`src/rtl/reg_file_pkg.sv`:
```
// Shared widths, indices and word types for the ARM register file storage stage.
package reg_file_pkg;
    localparam int DATA_W   = 32;
    localparam int NUM_REGS = 16;
    localparam int SEL_W    = 4;
    localparam int PC_IDX   = 15;

    typedef logic [DATA_W-1:0] reg_word_t;
    typedef logic [SEL_W-1:0]  reg_sel_t;

    localparam reg_word_t PC_STEP = 32'd4;
endpackage

```
`src/rtl/reg_decoder.sv`:
```
// 4-to-16 one-hot write-enable decoder; all outputs low when en is low.
module reg_decoder
    import reg_file_pkg::*;
(
    input  logic                en,
    input  reg_sel_t            sel,
    output logic [NUM_REGS-1:0] onehot
);

    // Decode the select into a single enable bit, gated by en
    always_comb begin
        onehot = {NUM_REGS{1'b0}};
        if (en) begin
            onehot[sel] = 1'b1;
        end else begin
            onehot = {NUM_REGS{1'b0}};
        end
    end

endmodule

```
`src/rtl/register_bank.sv`:
```
// Storage for R0..R15 with one write port and dedicated PC (R15) load/increment logic.
// Optional write-through forwarding onto q_flat/pc_out is enabled by defining REG_WRITE_BYPASS_EN.
module register_bank
    import reg_file_pkg::*;
(
    input  logic                       clk,
    input  logic                       rst,
    input  logic                       ld,
    input  logic [SEL_W-1:0]           rw_sel,
    input  logic [DATA_W-1:0]          pw,
    input  logic                       pc_ld,
    input  logic [DATA_W-1:0]          pc_in,
    input  logic                       pc_inc,
    output logic [NUM_REGS*DATA_W-1:0] q_flat,
    output logic [DATA_W-1:0]          pc_out
);

    logic [NUM_REGS-1:0]        we_s;
    logic [NUM_REGS*DATA_W-1:0] reg_q_s;
    reg_word_t                  pc_r;
    reg_word_t                  pc_next_s;

    reg_decoder u_dec (
        .en     (ld),
        .sel    (rw_sel),
        .onehot (we_s)
    );

    for (genvar n = 0; n < PC_IDX; n++) begin : g_gpr
        reg_word_t gpr_r;

        // General-purpose register n: cleared by rst, loaded when its enable is set
        always_ff @(posedge clk) begin
            if (rst) begin
                gpr_r <= {DATA_W{1'b0}};
            end else if (we_s[n]) begin
                gpr_r <= pw;
            end else begin
                gpr_r <= gpr_r;
            end
        end

        assign reg_q_s[n*DATA_W +: DATA_W] = gpr_r;
    end

    // R15 next state: branch load beats general write, which beats increment
    always_comb begin
        pc_next_s = pc_r;
        if (pc_ld) begin
            pc_next_s = pc_in;
        end else if (we_s[PC_IDX]) begin
            pc_next_s = pw;
        end else if (pc_inc) begin
            pc_next_s = pc_r + PC_STEP;
        end else begin
            pc_next_s = pc_r;
        end
    end

    // R15 register
    always_ff @(posedge clk) begin
        if (rst) begin
            pc_r <= {DATA_W{1'b0}};
        end else begin
            pc_r <= pc_next_s;
        end
    end

    assign reg_q_s[PC_IDX*DATA_W +: DATA_W] = pc_r;

`ifdef REG_WRITE_BYPASS_EN
    logic [NUM_REGS*DATA_W-1:0] fwd_q_s;

    // Forward the pending write onto the read bus; pc_ld overrides ld for R15
    always_comb begin
        fwd_q_s = reg_q_s;
        if (!rst) begin
            if (ld) begin
                fwd_q_s[int'(rw_sel)*DATA_W +: DATA_W] = pw;
            end else begin
                fwd_q_s = reg_q_s;
            end
            if (pc_ld) begin
                fwd_q_s[PC_IDX*DATA_W +: DATA_W] = pc_in;
            end else begin
                fwd_q_s[PC_IDX*DATA_W +: DATA_W] = fwd_q_s[PC_IDX*DATA_W +: DATA_W];
            end
        end else begin
            fwd_q_s = reg_q_s;
        end
    end

    assign q_flat = fwd_q_s;
    assign pc_out = fwd_q_s[PC_IDX*DATA_W +: DATA_W];
`else
    assign q_flat = reg_q_s;
    assign pc_out = pc_r;
`endif

endmodule
```
`config.mk`:
```
export PLATFORM = ihp-sg13g2
export DESIGN_NAME = register_bank
export DESIGN_NICKNAME = d
export VERILOG_FILES = /design/src/rtl/reg_file_pkg.sv /design/src/rtl/reg_decoder.sv /design/src/rtl/register_bank.sv
export SDC_FILE = /design/constraint.sdc
export NUM_CORES = 1
export LEC_CHECK = 0
export BUFFER_PORTS_ARGS = -buffer_cell sg13g2_buf_2
export CAP_MARGIN = 25
export CORE_UTILIZATION = 26
export DETAILED_ROUTE_END_ITERATION = 8
export PLACE_DENSITY_LB_ADDON = 0.2
export SLEW_MARGIN = 20
export SYNTH_ARGS = -nofsm -noshare
export SYNTH_HDL_FRONTEND = slang
export SYNTH_SLANG_ARGS = --single-unit
```
`constraint.sdc`:
```
create_clock -name clk -period 3.4 [get_ports clk]
set_input_delay 0.68 -clock clk [delete_from_list [all_inputs] [get_ports clk]]
set_output_delay 0.68 -clock clk [all_outputs]
set_load 0.03 [all_outputs]
```
`ihp-sg13g2_excerpts/config.mk`:
```
# Excerpt of ihp-sg13g2/config.mk
# The design's config.mk overrides what is set with ?=.
export DONT_USE_CELLS += \
sg13g2_lgcp_1 \
sg13g2_sighold \
sg13g2_slgcp_1 \
sg13g2_dfrbp_2
export IO_PLACER_V ?= Metal2
export IO_PLACER_H ?= Metal3
export MIN_ROUTING_LAYER    ?= Metal2
export MAX_ROUTING_LAYER    ?= Metal5
```
`ihp-sg13g2_excerpts/tech.lef`:
```
# Excerpt of ihp-sg13g2/lef/sg13g2_tech.lef
LAYER Metal1
  TYPE ROUTING ;
  DIRECTION HORIZONTAL ;
  PITCH 0.42 ;
  WIDTH 0.16 ;
END Metal1
LAYER Metal2
  TYPE ROUTING ;
  DIRECTION VERTICAL ;
  PITCH 0.48 ;
  WIDTH 0.20 ;
END Metal2
LAYER Metal3
  TYPE ROUTING ;
  DIRECTION HORIZONTAL ;
  PITCH 0.42 ;
  WIDTH 0.20 ;
END Metal3
LAYER Metal4
  TYPE ROUTING ;
  DIRECTION VERTICAL ;
  PITCH 0.48 ;
  WIDTH 0.20 ;
END Metal4
LAYER Metal5
  TYPE ROUTING ;
  DIRECTION HORIZONTAL ;
  PITCH 0.42 ;
  WIDTH 0.20 ;
END Metal5
# Excerpt of ihp-sg13g2/lef/sg13g2_stdcell.lef
SITE CoreSite
  CLASS CORE ;
  SIZE 0.48 BY 3.78 ;
END CoreSite
```
`ihp-sg13g2_excerpts/setRC.tcl`:
```
# Excerpt of ihp-sg13g2/setRC.tcl
# kohm/um and pF/um, for estimates until the routed wires are extracted.
set_layer_rc -layer Metal2 -resistance 2.53519E-03 -capacitance 1.69121E-04
set_layer_rc -layer Metal3 -resistance 1.54329E-03 -capacitance 1.82832E-04
set_layer_rc -layer Metal4 -resistance 6.31424E-04 -capacitance 1.66454E-04
set_layer_rc -layer Metal5 -resistance 6.84051E-04 -capacitance 8.57431E-05
set_wire_rc -signal -resistance 2.07259E-03 -capacitance 1.73072E-04
set_wire_rc -clock -resistance 2.48603E-03 -capacitance 1.44812E-04
```
`ihp-sg13g2_excerpts/cells.lib`:
```
/* Excerpt of the cell library that the flow read, with its values unchanged. Cells: for some kinds
   of gate, the type with the most total area after synthesis (run 1). Some cells of the worst setup
   path after synthesis (run 1) are included. Delay tables are given for some arcs of that path, cut
   to the rows and columns near its slews and loads. Where several tables fit an arc's edges, the
   slowest sets its delay; tables that set no delay on this path are left out. The other tables are
   samples, cut to their first index points. Other cells, attributes and tables are omitted. */
/* ihp-sg13g2/lib/sg13g2_stdcell_typ_1p20V_25C.lib */
library (sg13g2_stdcell_typ_1p20V_25C) {
  delay_model : table_lookup;
  capacitive_load_unit (1,pf);
  leakage_power_unit : "1pW";
  time_unit : "1ns";
  voltage_unit : "1V";
  nom_temperature : 25;
  nom_voltage : 1.2;
  operating_conditions (sg13g2_stdcell_typ_1p20V_25C) {
    process : 1;
    temperature : 25;
    voltage : 1.2;
  }
  power_lut_template (POWER_7x7ds1) {
    variable_1 : input_transition_time;
    variable_2 : total_output_net_capacitance;
  }
  lu_table_template (TIMING_DELAY_7x7ds1) {
    variable_1 : input_net_transition;
    variable_2 : total_output_net_capacitance;
  }
  power_lut_template (passive_POWER_7x1ds1) {
    variable_1 : input_transition_time;
  }
  cell (sg13g2_a21oi_1) {
    area : 9.072;
    cell_leakage_power : 114.477;
    pin (Y) {
      direction : "output";
      function : "!((A1*A2)+B1)";
      max_capacitance : 0.3;
      timing () {
        related_pin : "A2";
        timing_sense : negative_unate;
        timing_type : combinational;
        cell_rise (TIMING_DELAY_7x7ds1) {
          index_1 ("0.0186, 0.0966");
          index_2 ("0.001, 0.0234");
          values ( \
            "0.0549455, 0.186451", \
            "0.0831245, 0.219637" \
          );
        }
      }
    }
    pin (A1) {
      direction : "input";
      capacitance : 0.00301392;
    }
    pin (A2) {
      direction : "input";
      capacitance : 0.00304949;
    }
    pin (B1) {
      direction : "input";
      capacitance : 0.00287829;
    }
  }
  cell (sg13g2_and3_1) {
    area : 12.7008;
    pin (X) {
      direction : "output";
      function : "(A*B*C)";
      max_capacitance : 0.3;
      timing () {
        related_pin : "C";
        timing_sense : positive_unate;
        timing_type : combinational;
        cell_rise (TIMING_DELAY_7x7ds1) {
          index_1 ("0.0186, 0.0966");
          index_2 ("0.001, 0.0234");
          values ( \
            "0.102966, 0.178324", \
            "0.132, 0.208011" \
          );
        }
      }
    }
    pin (A) {
      direction : "input";
      capacitance : 0.00253572;
    }
    pin (B) {
      direction : "input";
      capacitance : 0.00251441;
    }
    pin (C) {
      direction : "input";
      capacitance : 0.00252248;
    }
  }
  cell (sg13g2_buf_1) {
    area : 7.2576;
    cell_leakage_power : 110.317;
    pin (X) {
      direction : "output";
      function : "A";
      max_capacitance : 0.3;
    }
    pin (A) {
      direction : "input";
      capacitance : 0.00226339;
    }
  }
  cell (sg13g2_buf_2) {
    area : 9.072;
    pin (X) {
      direction : "output";
      function : "A";
      max_capacitance : 0.6;
      timing () {
        related_pin : "A";
        timing_sense : positive_unate;
        timing_type : combinational;
        cell_rise (TIMING_DELAY_7x7ds1) {
          index_1 ("0.0186, 0.0966");
          index_2 ("0.001, 0.0468");
          values ( \
            "0.0560683, 0.126202", \
            "0.0935084, 0.164723" \
          );
        }
      }
    }
    pin (A) {
      direction : "input";
      capacitance : 0.00261926;
    }
  }
  cell (sg13g2_dfrbpq_1) {
    area : 48.9888;
    cell_leakage_power : 510.516;
    pin (Q) {
      direction : "output";
      function : "IQ";
      max_capacitance : 0.3;
    }
    pin (CLK) {
      direction : "input";
      capacitance : 0.00276968;
      internal_power () {
        rise_power (passive_POWER_7x1ds1) {
          index_1 ("0.0186, 0.0966");
          values ( \
            "0.0110468, 0.0106605" \
          );
        }
      }
    }
    pin (D) {
      direction : "input";
      capacitance : 0.00141962;
    }
    pin (RESET_B) {
      direction : "input";
      capacitance : 0.00508666;
    }
    ff (IQ,IQN) {
      clear : "RESET_B'";
      clocked_on : "CLK";
      next_state : "D";
    }
  }
  cell (sg13g2_mux2_1) {
    area : 18.144;
    pin (X) {
      direction : "output";
      function : "(!S*A0)+(S*A1)";
      max_capacitance : 0.3;
      timing () {
        related_pin : "S";
        timing_sense : negative_unate;
        timing_type : combinational;
        when : "(A0 * !A1)";
        cell_rise (TIMING_DELAY_7x7ds1) {
          index_1 ("0.0186, 0.0966");
          index_2 ("0.001, 0.0234");
          values ( \
            "0.115562, 0.184804", \
            "0.148863, 0.218209" \
          );
        }
      }
    }
    pin (A0) {
      direction : "input";
      capacitance : 0.00278055;
    }
    pin (A1) {
      direction : "input";
      capacitance : 0.00288461;
    }
    pin (S) {
      direction : "input";
      capacitance : 0.00505031;
    }
  }
  cell (sg13g2_nand2_1) {
    area : 7.2576;
    cell_leakage_power : 81.2456;
    pin (Y) {
      direction : "output";
      function : "!(A*B)";
      max_capacitance : 0.3;
      timing () {
        related_pin : "B";
        timing_sense : negative_unate;
        timing_type : combinational;
        cell_fall (TIMING_DELAY_7x7ds1) {
          index_1 ("0.0186, 0.0966");
          index_2 ("0.001, 0.0234");
          values ( \
            "0.0350609, 0.128175", \
            "0.0596944, 0.16506" \
          );
        }
      }
      internal_power () {
        related_pin : "B";
        rise_power (POWER_7x7ds1) {
          index_1 ("0.0186, 0.0966");
          index_2 ("0.001, 0.0234");
          values ( \
            "0.00191815, 0.00206323", \
            "0.00176814, 0.00192937" \
          );
        }
      }
    }
    pin (A) {
      direction : "input";
      capacitance : 0.00288593;
    }
    pin (B) {
      direction : "input";
      capacitance : 0.00297812;
    }
  }
}
```
**The excerpt's cells in the synthesized netlist (run 1)**

Cells by type:

| cell type | count | area (um^2) |
|---|---|---|
| dfrbpq_1 | 512 | 25082.3 |
| nand2_1 | 990 | 7185.0 |
| a21oi_1 | 514 | 4663.0 |
| buf_1 | 172 | 1248.3 |
| buf_2 | 135 | 1224.7 |
| mux2_1 | 12 | 217.7 |
| and3_1 | 6 | 76.2 |
| types not in the excerpt (25) | 290 | 3026.2 |
| all cells | 2631 | 42723.4 |

**Slew, load and delay along the worst setup path after synthesis (run 1)**

No wires, ideal clock.

- Path kind: input port to flip-flop
- Arrival at the input port: 0.6800 ns

Arc by arc:

| cell type | pins | transitions | input transition (ns) | load capacitance (pF) | cell delay (ns) |
|---|---|---|---|---|---|
| buf_4 | A to X | rise to rise | 0.0000 | 0.0240 | 0.0796 |
| and3_1 | C to X | rise to rise | 0.0403 | 0.0027 | 0.1166 |
| buf_2 | A to X | rise to rise | 0.0311 | 0.0265 | 0.1012 |
| nand2_1 | A to Y | rise to fall | 0.0649 | 0.0036 | 0.0556 |
| buf_4 | A to X | fall to fall | 0.0412 | 0.0181 | 0.0852 |
| buf_4 | A to X | fall to fall | 0.0296 | 0.0368 | 0.0926 |
| mux2_1 | S to X | fall to rise | 0.0427 | 0.0031 | 0.1324 |
| nand2_1 | B to Y | rise to fall | 0.0338 | 0.0030 | 0.0484 |
| a21oi_1 | A2 to Y | fall to rise | 0.0507 | 0.0014 | 0.0690 |

- Arrival time: 1.4606 ns
- Required time: 3.2738 ns
- Slack: 1.8132 ns

==> results of run 1 <==
layer usage:
metal / vias up / track usage, % / share of wire [%]
Metal5: - / 0 / 0.012
Metal4: 2 / 0.1604 / 1.9
Metal1: 10770 / - / -
Metal2: 10020 / 21.83 / 51
Metal3: 297 / 16.31 / 48
path summary, 6_finish.rpt:
check | endpoint | slack (ns) | cells past startpoint
worst min-delay path | g_gpr[3].gpr_r[17]$_SDFFE_PP0P_ | 0.29 | 2
worst min register to register | g_gpr[3].gpr_r[17]$_SDFFE_PP0P_ | 0.29 | 2
worst max register to register | pc_out[31]$_SDFFE_PP0P_ | 1.69 | 5
worst max-delay path | g_gpr[11].gpr_r[11]$_SDFFE_PP0P_ | 1.16 | 7
through the flow:
step / util, % / hold slack (ns) / cell area (µm²) / cells / setup WS (ns)
final: 34.00 / 0.2913 / 55120 / 3827 / 1.165
after global routing: 34.00 / 0.3096 / 55120 / 3827 / 1.029
after CTS: 34.00 / 0.2974 / 55120 / 3827 / 1.193
after detailed placement: 31.73 / 0.2898 / 51440 / 3746 / 0.7697
after global placement: 31.73 / 0.2845 / 51440 / 3746 / 0.7703
after floorplan: - / 0.3658 / 46430 / 3142 / 1.813
power groups by stage:
stage / clock network [mW] / logic [mW] / registers [mW]
after floorplan: 0 / 0.373 / 8.46
after global placement: 0 / 0.753 / 8.41
after detailed placement: 0 / 0.752 / 8.41
after CTS: 5.45 / 0.753 / 8.35
after global routing: 5.68 / 0.827 / 8.35
final: 5.40 / 0.745 / 8.35
area by class of cell:
type | instances | area (µm²) | share of cell area (%)
repair buffers | 945 | 8032 | 14.57
clock buffers | 81 | 3674 | 6.666
inverters | 17 | 92.53 | 0.1679
flip-flops and latches | 512 | 25080 | 45.51
multi-input cells | 1760 | 14520 | 26.34
tie cells | 512 | 3716 | 6.742
placed cells by master, fill, tap and decap left out:
master	netlist	routed
a21o_1	6	6
a22oi_1	6	6
nor4_1	8	8
nand4_1	14	14
or4_1	1	1
nor3_1	18	18
buf_4	28	1
nand2b_1	12	12
a221oi_1	10	10
a21oi_1	514	514
or2_1	15	15
and4_1	5	5
xor2_1	4	4
inv_1	17	17
buf_16	0	81
nand2_1	990	990
buf_1	172	317
nand3_1	21	21
mux2_1	12	12
and3_1	6	6
dfrbpq_1	512	512
buf_2	135	625
nor2b_1	3	3
o21ai_1	46	46
tiehi	1	512
nor3_2	2	2
or3_1	7	7
xnor2_1	9	9
buf_8	6	2
nand2_2	1	1
and2_1	12	12
nor2_1	35	35
nand3b_1	3	3
worst max-delay path, delay by kind of cell:
family,cells,cell delay [ns]
simple gates,3,0.98
buf+inv,3,0.68
compound gates,1,0.10
cells by family after synthesis:
group | Yosys count
other cells | 1
simple gates | 1153
flops | 512
buf+inv | 358
xor+xnor | 13
compound gates | 582
mux | 12
sequential cells by signal, indices dropped and copies added, names as in the netlist:
signal       cells
g_gpr.gpr_r    480
pc_out          32
==> flow_metrics.py, run 1 <==
metrics = {
    "timing": {
        "period_share_pct": 65.74,
        "skew_ns": 0.01218,
        "drv_fanout": 1,
        "setup_viol": 0,
        "finalHoldViolCount": 0,
        "maxSlewViolCount": 0,
        "fin_tns_setup_ns": 0,
        "fmax_ghz": 0.4474,
        "grt_setup_unrepaired": "false",
        "slew_headroom_pct": 76.34,
        "period_needed_ns": 2.235,
        "worst_pin_slew_ns": 0.5934,
    },
    "floorplan": {
        "row_count": 106,
        "chipHeight_um": 440.4,
        "coreArea_mm2": 0.1621,
        "die_x_um": 440.4,
        "taps": 0,
        "dieArea_mm2": 0.1939,
        "initial_core_util_pct": 26.35,
        "num_io_pins": 617,
    },
    "detailed_routing": {
        "drtAntennaViolNets": 0,
        "routed_wl_mm": 145.7,
        "wl_metal2_mm": 73.62,
        "avgViaCountPerCell": 5.510,
        "dr.pass1.iters": 5,
        "wl_metal4_mm": 2.807,
        "routedWlPerCell_um": 38.07,
        "drc": 0,
        "drtIter0Drc": 970,
        "vias": 21090,
        "wl_metal3_mm": 69.24,
    },
    "critical_path": {
        "critPathSlowestCell": "nand3b_1",
        "cp_common_cell": "buf_1",
        "r2r_start": "pc_out[4]$_SDFFE_PP0P_",
        "crit_type": "input pin to flip-flop",
        "worstSetupEndpointType": "flip-flop",
        "crit_start": "rw_sel[2]",
        "cp.required_ns": 3.60,
        "cp_cell_sequence": "buf_2, nand3b_1, nor2_1, buf_1, buf_1, nand2_1, a21oi_1",
        "path_max_fanout": 8,
        "cp_slowest_stage_delay_ns": 0.46,
        "cp_data_arrival_time_ns": 2.44,
        "startpoint_type": "input pin",
    },
    "synthesis": {
        "synth_top_area_share_pct": 58.71,
        "synth_seq_area_share_pct": 58.71,
        "synth_simple_gate_area_share_pct": 20.47,
        "synth-compound-area-share_pct": 12.56,
        "synthTopCellsByCount": "990 x nand2_1, 514 x a21oi_1, 512 x dfrbpq_1",
        "yosysWarnings": 1,
        "yosysTopAreaCell": "dfrbpq_1",
        "syn-cell-area_mm2": 0.04272,
        "synth_xor_xnor_area_share_pct": 0.4417,
        "synthCells": 2631,
        "yosysMostFrequentCell": "nand2_1",
        "ys.flop_type": "dfrbpq_1",
        "synthMuxAreaShare_pct": 0.5096,
        "synth_comb_area_leader": "simple AND/OR/NAND/NOR gates",
        "synth-seq-cells": 512,
        "synth_top_cells_by_area": "dfrbpq_1 59%, nand2_1 17%, a21oi_1 11%, buf_1 2.9%, buf_2 2.9%",
        "synth.avg_cell_area_um2": 16.24,
        "ys_types": 32,
    },
    "clocking": {
        "htreeDepth": 4,
        "clock_latency_ns": 0.34,
        "cts.sinks": 512,
        "clk_path_buf_depth": 3,
        "cts_setup_buffers": 0,
        "cts_tree": "done",
        "cts_buffers": 81,
        "ctsHoldBuffers": 0,
        "cts_resized": 0,
        "root_buffer": "buf_16",
        "clk_pin_slew_ns": 0.03,
    },
    "global_routing": {
        "grt_max_degree": 17,
        "antenna_found_initial": 2,
        "grt_usage_pct": 9.461,
        "grt_pass1_wl_mm": 198.8,
        "grt_pass1_vias": 21530,
        "gr-total-overflow": 0,
    },
    "job": {
        "maxCapViolations": 0,
    },
    "layout": {
        "final_nets": 3902,
        "antennaDiodeCount": 0,
        "area_growth_pct": 29.01,
        "fill_cells": 10710,
        "drive_gt1_share_pct": 18.60,
    },
    "outcome": {
        "violations": "max-fanout violations",
        "status": "complete, but fails checks",
    },
    "hold_path": {
        "hold_path.class": "flip-flop to flip-flop",
        "holdCritStartpoint": "g_gpr[3].gpr_r[17]$_SDFFE_PP0P_",
    },
    "power": {
        "p_comb_share_pct": 5.1,
        "p_sw_mw": 2.554,
        "swShare_pct": 17.62,
        "p_clk_share_pct": 37.3,
        "p_per_area_mw_per_mm2": 262.9,
        "p_leak_nw": 6910,
        "p_seq_share_pct": 57.6,
        "total_power_mw": 14.49,
        "internal_power_mw": 11.93,
        "ir_drop_mv": 8.340,
    },
    "place": {
        "dp_hpwl_mm": 116.6,
        "place_congestion": 0.5812,
        "port_buffers": 616,
    },
}
Note: power is estimated with default switching activity, not from simulation.
==> inputs of run 2 (changes only) <==
==> constraint.sdc (replaced) <==
create_clock -name clk -period 2.3 [get_ports clk]
set_input_delay 0.46 -clock clk [delete_from_list [all_inputs] [get_ports clk]]
set_output_delay 0.46 -clock clk [all_outputs]
set_load 0.03 [all_outputs]
==> run 2 against run 1 <==
  * The flow still finishes with violations (max-fanout violations)
  * Sequential power is 47% higher
  * Total power up 48%
  * Clock skew rose by 0.0022 ns
  * Global-route usage increased by 0.12 points
  * Critical path depth decreased by 2
  * Design area increased by 0.91%
  * Register-to-register slack lost 1.1 ns
  * Core utilization rose by 0.31 points
  * Sequential cell count stayed put
  * First-iteration DRC count up 3.3%
  * Largest power group unchanged
==> flow_metrics.py, run 2 (synthesis gave the netlist of run 1 again) <==
metrics = {
    "global_routing": {
        "gr-total-overflow": 0,
        "metal2_usage_pct": 22.14,
        "gr-usage-metal3_pct": 16.57,
        "metal4_usage_pct": 0.04491,
        "grt_pass1_vias": 21920,
        "antenna_found_initial": 1,
        "grt_usage_pct": 9.585,
        "busiest_layer": "Metal2",
        "grt_pass1_wl_mm": 201.1,
        "grt_max_degree": 17,
    },
    "timing": {
        "slew_headroom_pct": 83.63,
        "period_share_pct": 73.90,
        "finalHoldViolCount": 0,
        "drv_fanout": 1,
        "worst_pin_slew_ns": 0.4105,
        "period_needed_ns": 1.700,
        "skew_ns": 0.01440,
        "maxSlewViolCount": 0,
        "fin_tns_setup_ns": 0,
        "setup_viol": 0,
        "grt_setup_unrepaired": "false",
        "fmax_ghz": 0.5884,
    },
    "layout": {
        "largest_reg_flops": 480,
        "fill_cells": 10670,
        "final_nets": 3940,
        "area_growth_pct": 30.18,
        "regArea_mm2": 0.02508,
        "fin_area_mm2": 0.05562,
        "mostFrequentLayoutCells": "990 x nand2_1, 648 x buf_2, 514 x a21oi_1",
        "antennaDiodeCount": 0,
        "top_register": "g_gpr.gpr_r",
        "drive_gt1_share_pct": 19.38,
        "multiInputGateArea_mm2": 0.01452,
        "layout_commonest_cell": "nand2_1",
    },
    "outcome": {
        "status": "complete, but fails checks",
        "violations": "max-fanout violations",
    },
    "detailed_routing": {
        "routed_wl_mm": 146.9,
        "drc": 0,
        "dr.pass1.iters": 5,
        "vias": 21060,
        "routedWlPerCell_um": 38.01,
        "drtIter0Drc": 1002,
        "avgViaCountPerCell": 5.449,
        "drtAntennaViolNets": 0,
    },
    "clocking": {
        "cts_tree": "done",
        "cts_resized": 0,
        "cts.sinks": 512,
        "clk_path_buf_depth": 3,
        "cts_setup_buffers": 0,
        "ctsHoldBuffers": 0,
        "cts_buffers": 81,
        "clock_latency_ns": 0.34,
        "clk_pin_slew_ns": 0.03,
        "root_buffer": "buf_16",
        "htreeDepth": 4,
    },
    "critical_path": {
        "cp_num_buf_inv": 0,
        "cp_cell_sequence": "and4_1, nand4_1, nor4_1, mux2_1, o21ai_1",
        "critPathTopFamily": "simple AND/OR/NAND/NOR gates",
        "startpoint_type": "flip-flop",
        "crit_start": "pc_out[2]$_SDFFE_PP0P_",
        "crit_type": "flip-flop to flip-flop",
        "path_max_fanout": 8,
        "critPathSlowestCell": "nand4_1",
        "r2r_start": "pc_out[2]$_SDFFE_PP0P_",
        "worstSetupEndpointType": "flip-flop",
        "cp_data_arrival_time_ns": 1.90,
        "cp_slowest_stage_delay_ns": 0.40,
        "cp.required_ns": 2.50,
    },
    "floorplan": {
        "coreArea_mm2": 0.1621,
        "row_count": 106,
        "die_x_um": 440.4,
        "taps": 0,
        "initial_core_util_pct": 26.35,
        "num_io_pins": 617,
        "chipHeight_um": 440.4,
        "dieArea_mm2": 0.1939,
    },
    "place": {
        "port_buffers": 616,
        "placed_area_mm2": 0.05194,
        "place_congestion": 0.5794,
        "dp_hpwl_mm": 117.8,
    },
    "hold_path": {
        "holdCritStartpoint": "g_gpr[0].gpr_r[5]$_SDFFE_PP0P_",
        "hold_path.class": "flip-flop to flip-flop",
    },
    "power": {
        "ir_drop_mv": 14.20,
        "p_per_area_mw_per_mm2": 385.3,
        "p_leak_nw": 6896,
    },
    "job": {
        "maxCapViolations": 0,
    },
}
## run 2: area by class of cell
class | count | area share (%)
clock buffers | 81 | 6.606
inverters | 17 | 0.1664
multi-input cells | 1760 | 26.11
flip-flops and latches | 512 | 45.10
tie cells | 512 | 6.681
repair buffers | 983 | 15.34
## run 2: final timing paths
kind,to,cells past startpoint,slack (ns)
hold / removal,g_gpr[0].gpr_r[5]$_SDFFE_PP0P_,2,0.29
setup reg to reg,pc_out[31]$_SDFFE_PP0P_,5,0.60
setup / recovery,pc_out[31]$_SDFFE_PP0P_,5,0.60
hold reg to reg,g_gpr[0].gpr_r[5]$_SDFFE_PP0P_,2,0.29
## run 2: power breakdown
| part | internal (mW) | switching (mW) | total (mW) |
|---|---|---|---|
| logic | 0.287 | 0.832 | 1.12 |
| registers | 12.2 | 0.0936 | 12.3 |
| clock network | 5.12 | 2.85 | 7.98 |
## run 2: worst reg2reg max path, stage by stage, from the launching register on
cell and delay, ns:
dfrbpq_1 0.28, and4_1 0.29, nand4_1 0.40, nor4_1 0.33, mux2_1 0.23, o21ai_1 0.04
## run 2: per-layer routing
layer,vias up,wire [µm]
Metal5,-,164
Metal2,9965,75330
Metal3,233,69790
Metal1,10850,-
Metal4,11,1622
## run 2: through the flow
stage | worst slack (ns) | total power [mW] | cells | utilization (%) | hold slack (ns)
after floorplan | 0.8888 | 13.06 | 3142 | - | 0.3658
after global placement | 0.2906 | 13.57 | 3784 | 32.04 | 0.2862
after detailed placement | 0.2861 | 13.57 | 3784 | 32.04 | 0.2885
after CTS | 0.5768 | 21.52 | 3865 | 34.30 | 0.1844
after global routing | 0.3840 | 21.99 | 3865 | 34.30 | 0.1727
final | 0.6003 | 21.43 | 3865 | 34.30 | 0.2944
==> inputs of run 3 (changes only) <==
==> constraint.sdc (replaced) <==
create_clock -name clk -period 1.78 [get_ports clk]
set_input_delay 0.356 -clock clk [delete_from_list [all_inputs] [get_ports clk]]
set_output_delay 0.356 -clock clk [all_outputs]
set_load 0.03 [all_outputs]
==> run 3 against run 2 <==
  * Hold slack got worse by 0.095 ns
  * Clock skew decreased by 0.0031 ns
  * Worst setup slack got worse by 0.32 ns
  * First-iteration DRC count increased by 3.6%
  * Critical endpoint is now pc_out[16]$_SDFFE_PP0P_
  * The flow still finishes with violations (max-fanout violations)
  * Largest power group unchanged
  * Core utilization increased by 0.49 points
  * Global-route usage decreased by 0.052 points
  * Maximum frequency increased by 13%
==> flow_metrics.py, run 3 (synthesis gave the netlist of run 1 again) <==
metrics = {
    "critical_path": {
        "r2r_start": "pc_out[5]$_SDFFE_PP0P_",
        "worstSetupEndpointType": "flip-flop",
        "path_max_fanout": 8,
        "crit_type": "flip-flop to flip-flop",
        "cp.required_ns": 1.99,
        "crit_cells": 7,
        "endpoint": "pc_out[16]$_SDFFE_PP0P_",
        "rr_worst_depth": 7,
        "critPathTopFamily": "simple AND/OR/NAND/NOR gates",
        "cp_data_arrival_time_ns": 1.72,
        "crit_start": "pc_out[5]$_SDFFE_PP0P_",
        "r2r-end": "pc_out[16]$_SDFFE_PP0P_",
        "cp_cell_sequence": "and4_1, buf_1, and3_1, buf_1, a21o_1, a21oi_1, o21ai_1",
        "startpoint_type": "flip-flop",
        "cp_num_buf_inv": 2,
        "cp_common_cell": "buf_1",
        "reg2reg_slack_ns": 0.28,
        "cp_slowest_stage_delay_ns": 0.29,
        "critPathSlowestCell": "and3_1",
    },
    "detailed_routing": {
        "dr.pass1.iters": 4,
        "vias": 21290,
        "drtAntennaViolNets": 0,
        "drtIter0Drc": 1038,
        "routedWlPerCell_um": 37.62,
        "drc": 0,
        "routed_wl_mm": 147.1,
        "avgViaCountPerCell": 5.442,
    },
    "timing": {
        "fin_tns_setup_ns": 0,
        "setup_viol": 0,
        "maxSlewViolCount": 0,
        "period_needed_ns": 1.501,
        "finalHoldViolCount": 0,
        "finalWorstSetupSlack_ns": 0.2785,
        "slew_headroom_pct": 84.50,
        "drv_fanout": 1,
        "fmax_ghz": 0.6660,
        "skew_ns": 0.01129,
        "worst_pin_slew_ns": 0.3886,
        "grt_setup_unrepaired": "false",
        "period_share_pct": 84.35,
    },
    "global_routing": {
        "grt_pass1_vias": 21570,
        "grt_pass1_wl_mm": 199.9,
        "grt_max_degree": 17,
        "gr-total-overflow": 0,
        "grt_usage_pct": 9.533,
        "antenna_found_initial": 1,
    },
    "clocking": {
        "clk_path_buf_depth": 3,
        "cts.sinks": 512,
        "clk_pin_slew_ns": 0.03,
        "clock_latency_ns": 0.35,
        "ctsHoldBuffers": 0,
        "cts_tree": "done",
        "cts_setup_buffers": 0,
        "cts_resized": 0,
        "root_buffer": "buf_16",
        "cts_buffers": 81,
        "htreeDepth": 4,
    },
    "place": {
        "place_inst": 3821,
        "place_congestion": 0.5750,
        "placed_area_mm2": 0.05259,
        "dp_hpwl_mm": 118.0,
        "dp_slack_ns": 0.06608,
        "port_buffers": 616,
    },
    "floorplan": {
        "coreArea_mm2": 0.1621,
        "initial_core_util_pct": 26.35,
        "dieArea_mm2": 0.1939,
        "chipHeight_um": 440.4,
        "num_io_pins": 617,
        "row_count": 106,
        "taps": 0,
        "die_x_um": 440.4,
    },
    "layout": {
        "area_growth_pct": 32.04,
        "largest_reg_flops": 480,
        "multiInputGateArea_mm2": 0.01452,
        "fill_cells": 10710,
        "layout.cells.non_filler": 3911,
        "fin_area_mm2": 0.05641,
        "mostFrequentLayoutCells": "990 x nand2_1, 691 x buf_2, 514 x a21oi_1",
        "top_register": "g_gpr.gpr_r",
        "layout_commonest_cell": "nand2_1",
        "drive_gt1_share_pct": 20.81,
        "antennaDiodeCount": 0,
        "regArea_mm2": 0.02508,
        "final_nets": 3986,
    },
    "hold_path": {
        "hold_path.class": "input pin to flip-flop",
        "hold_depth": 3,
    },
    "job": {
        "maxCapViolations": 0,
    },
    "power": {
        "p_per_area_mw_per_mm2": 491.6,
        "total_power_mw": 27.73,
        "p_leak_nw": 6842,
        "ir_drop_mv": 33.07,
    },
    "outcome": {
        "status": "complete, but fails checks",
        "violations": "max-fanout violations",
    },
}
-- run 3: cell count changes in the layout (fill, tap and decap cells not counted), sizes merged --
cell and change:
buf +37, dlygate4sd3 +9
-- run 3: worst min-delay path, stage by stage --
cell,delay [ns]
buf_2,0.06
nand2_1,0.04
a21oi_1,0.05
-- run 3: worst min path at each step --
stage / startpoint / slack [ns] / to
floorplan: g_gpr[10].gpr_r[0]$_SDFFE_PP0P_ / 0.37 / g_gpr[10].gpr_r[0]$_SDFFE_PP0P_
global placement: g_gpr[5].gpr_r[21]$_SDFFE_PP0P_ / 0.28 / g_gpr[5].gpr_r[21]$_SDFFE_PP0P_
detailed placement: g_gpr[6].gpr_r[22]$_SDFFE_PP0P_ / 0.29 / g_gpr[6].gpr_r[22]$_SDFFE_PP0P_
CTS: pc_in[3] / 0.09 / pc_out[3]$_SDFFE_PP0P_
global route: pc_in[0] / 0.0001 / pc_out[0]$_SDFFE_PP0P_
finish: pc_in[1] / 0.20 / pc_out[1]$_SDFFE_PP0P_
-- run 3: power by group --
| group | switching, mW | internal (mW) | total, mW |
|---|---|---|---|
| sequential | 0.121 | 15.8 | 15.9 |
| combinational | 1.09 | 0.423 | 1.51 |
| clock | 3.66 | 6.61 | 10.3 |
| total | 4.87 | 22.9 | 27.7 |
-- run 3: final cells by class --
| type | instances | area share, % |
|---|---|---|
| Sequential cell | 512 | 44.46 |
| Timing Repair Buffer | 1029 | 16.53 |
| Inverter | 17 | 0.1640 |
| Multi-Input combinational cell | 1760 | 25.74 |
| Tie cell | 512 | 6.587 |
| Clock buffer | 81 | 6.513 |
-- run 3: through the flow --
| step | util [%] | hold slack, ns |
|---|---|---|
| after floorplan | - | 0.3658 |
| after global placement | 32.43 | 0.2836 |
| after detailed placement | 32.44 | 0.2858 |
| after CTS | 34.70 | 0.08735 |
| after global routing | 34.79 | 0.0001345 |
| final | 34.79 | 0.1991 |
-- run 3: routing by layer --
metal	share of wire (%)	global-route usage (%)	wire length, µm	vias to the layer above
Metal1	-	-	-	10930
Metal2	50	21.97	73840	10010
Metal5	0.033	0	49	-
Metal3	48	16.57	70540	342
Metal4	1.8	0.01283	2685	3
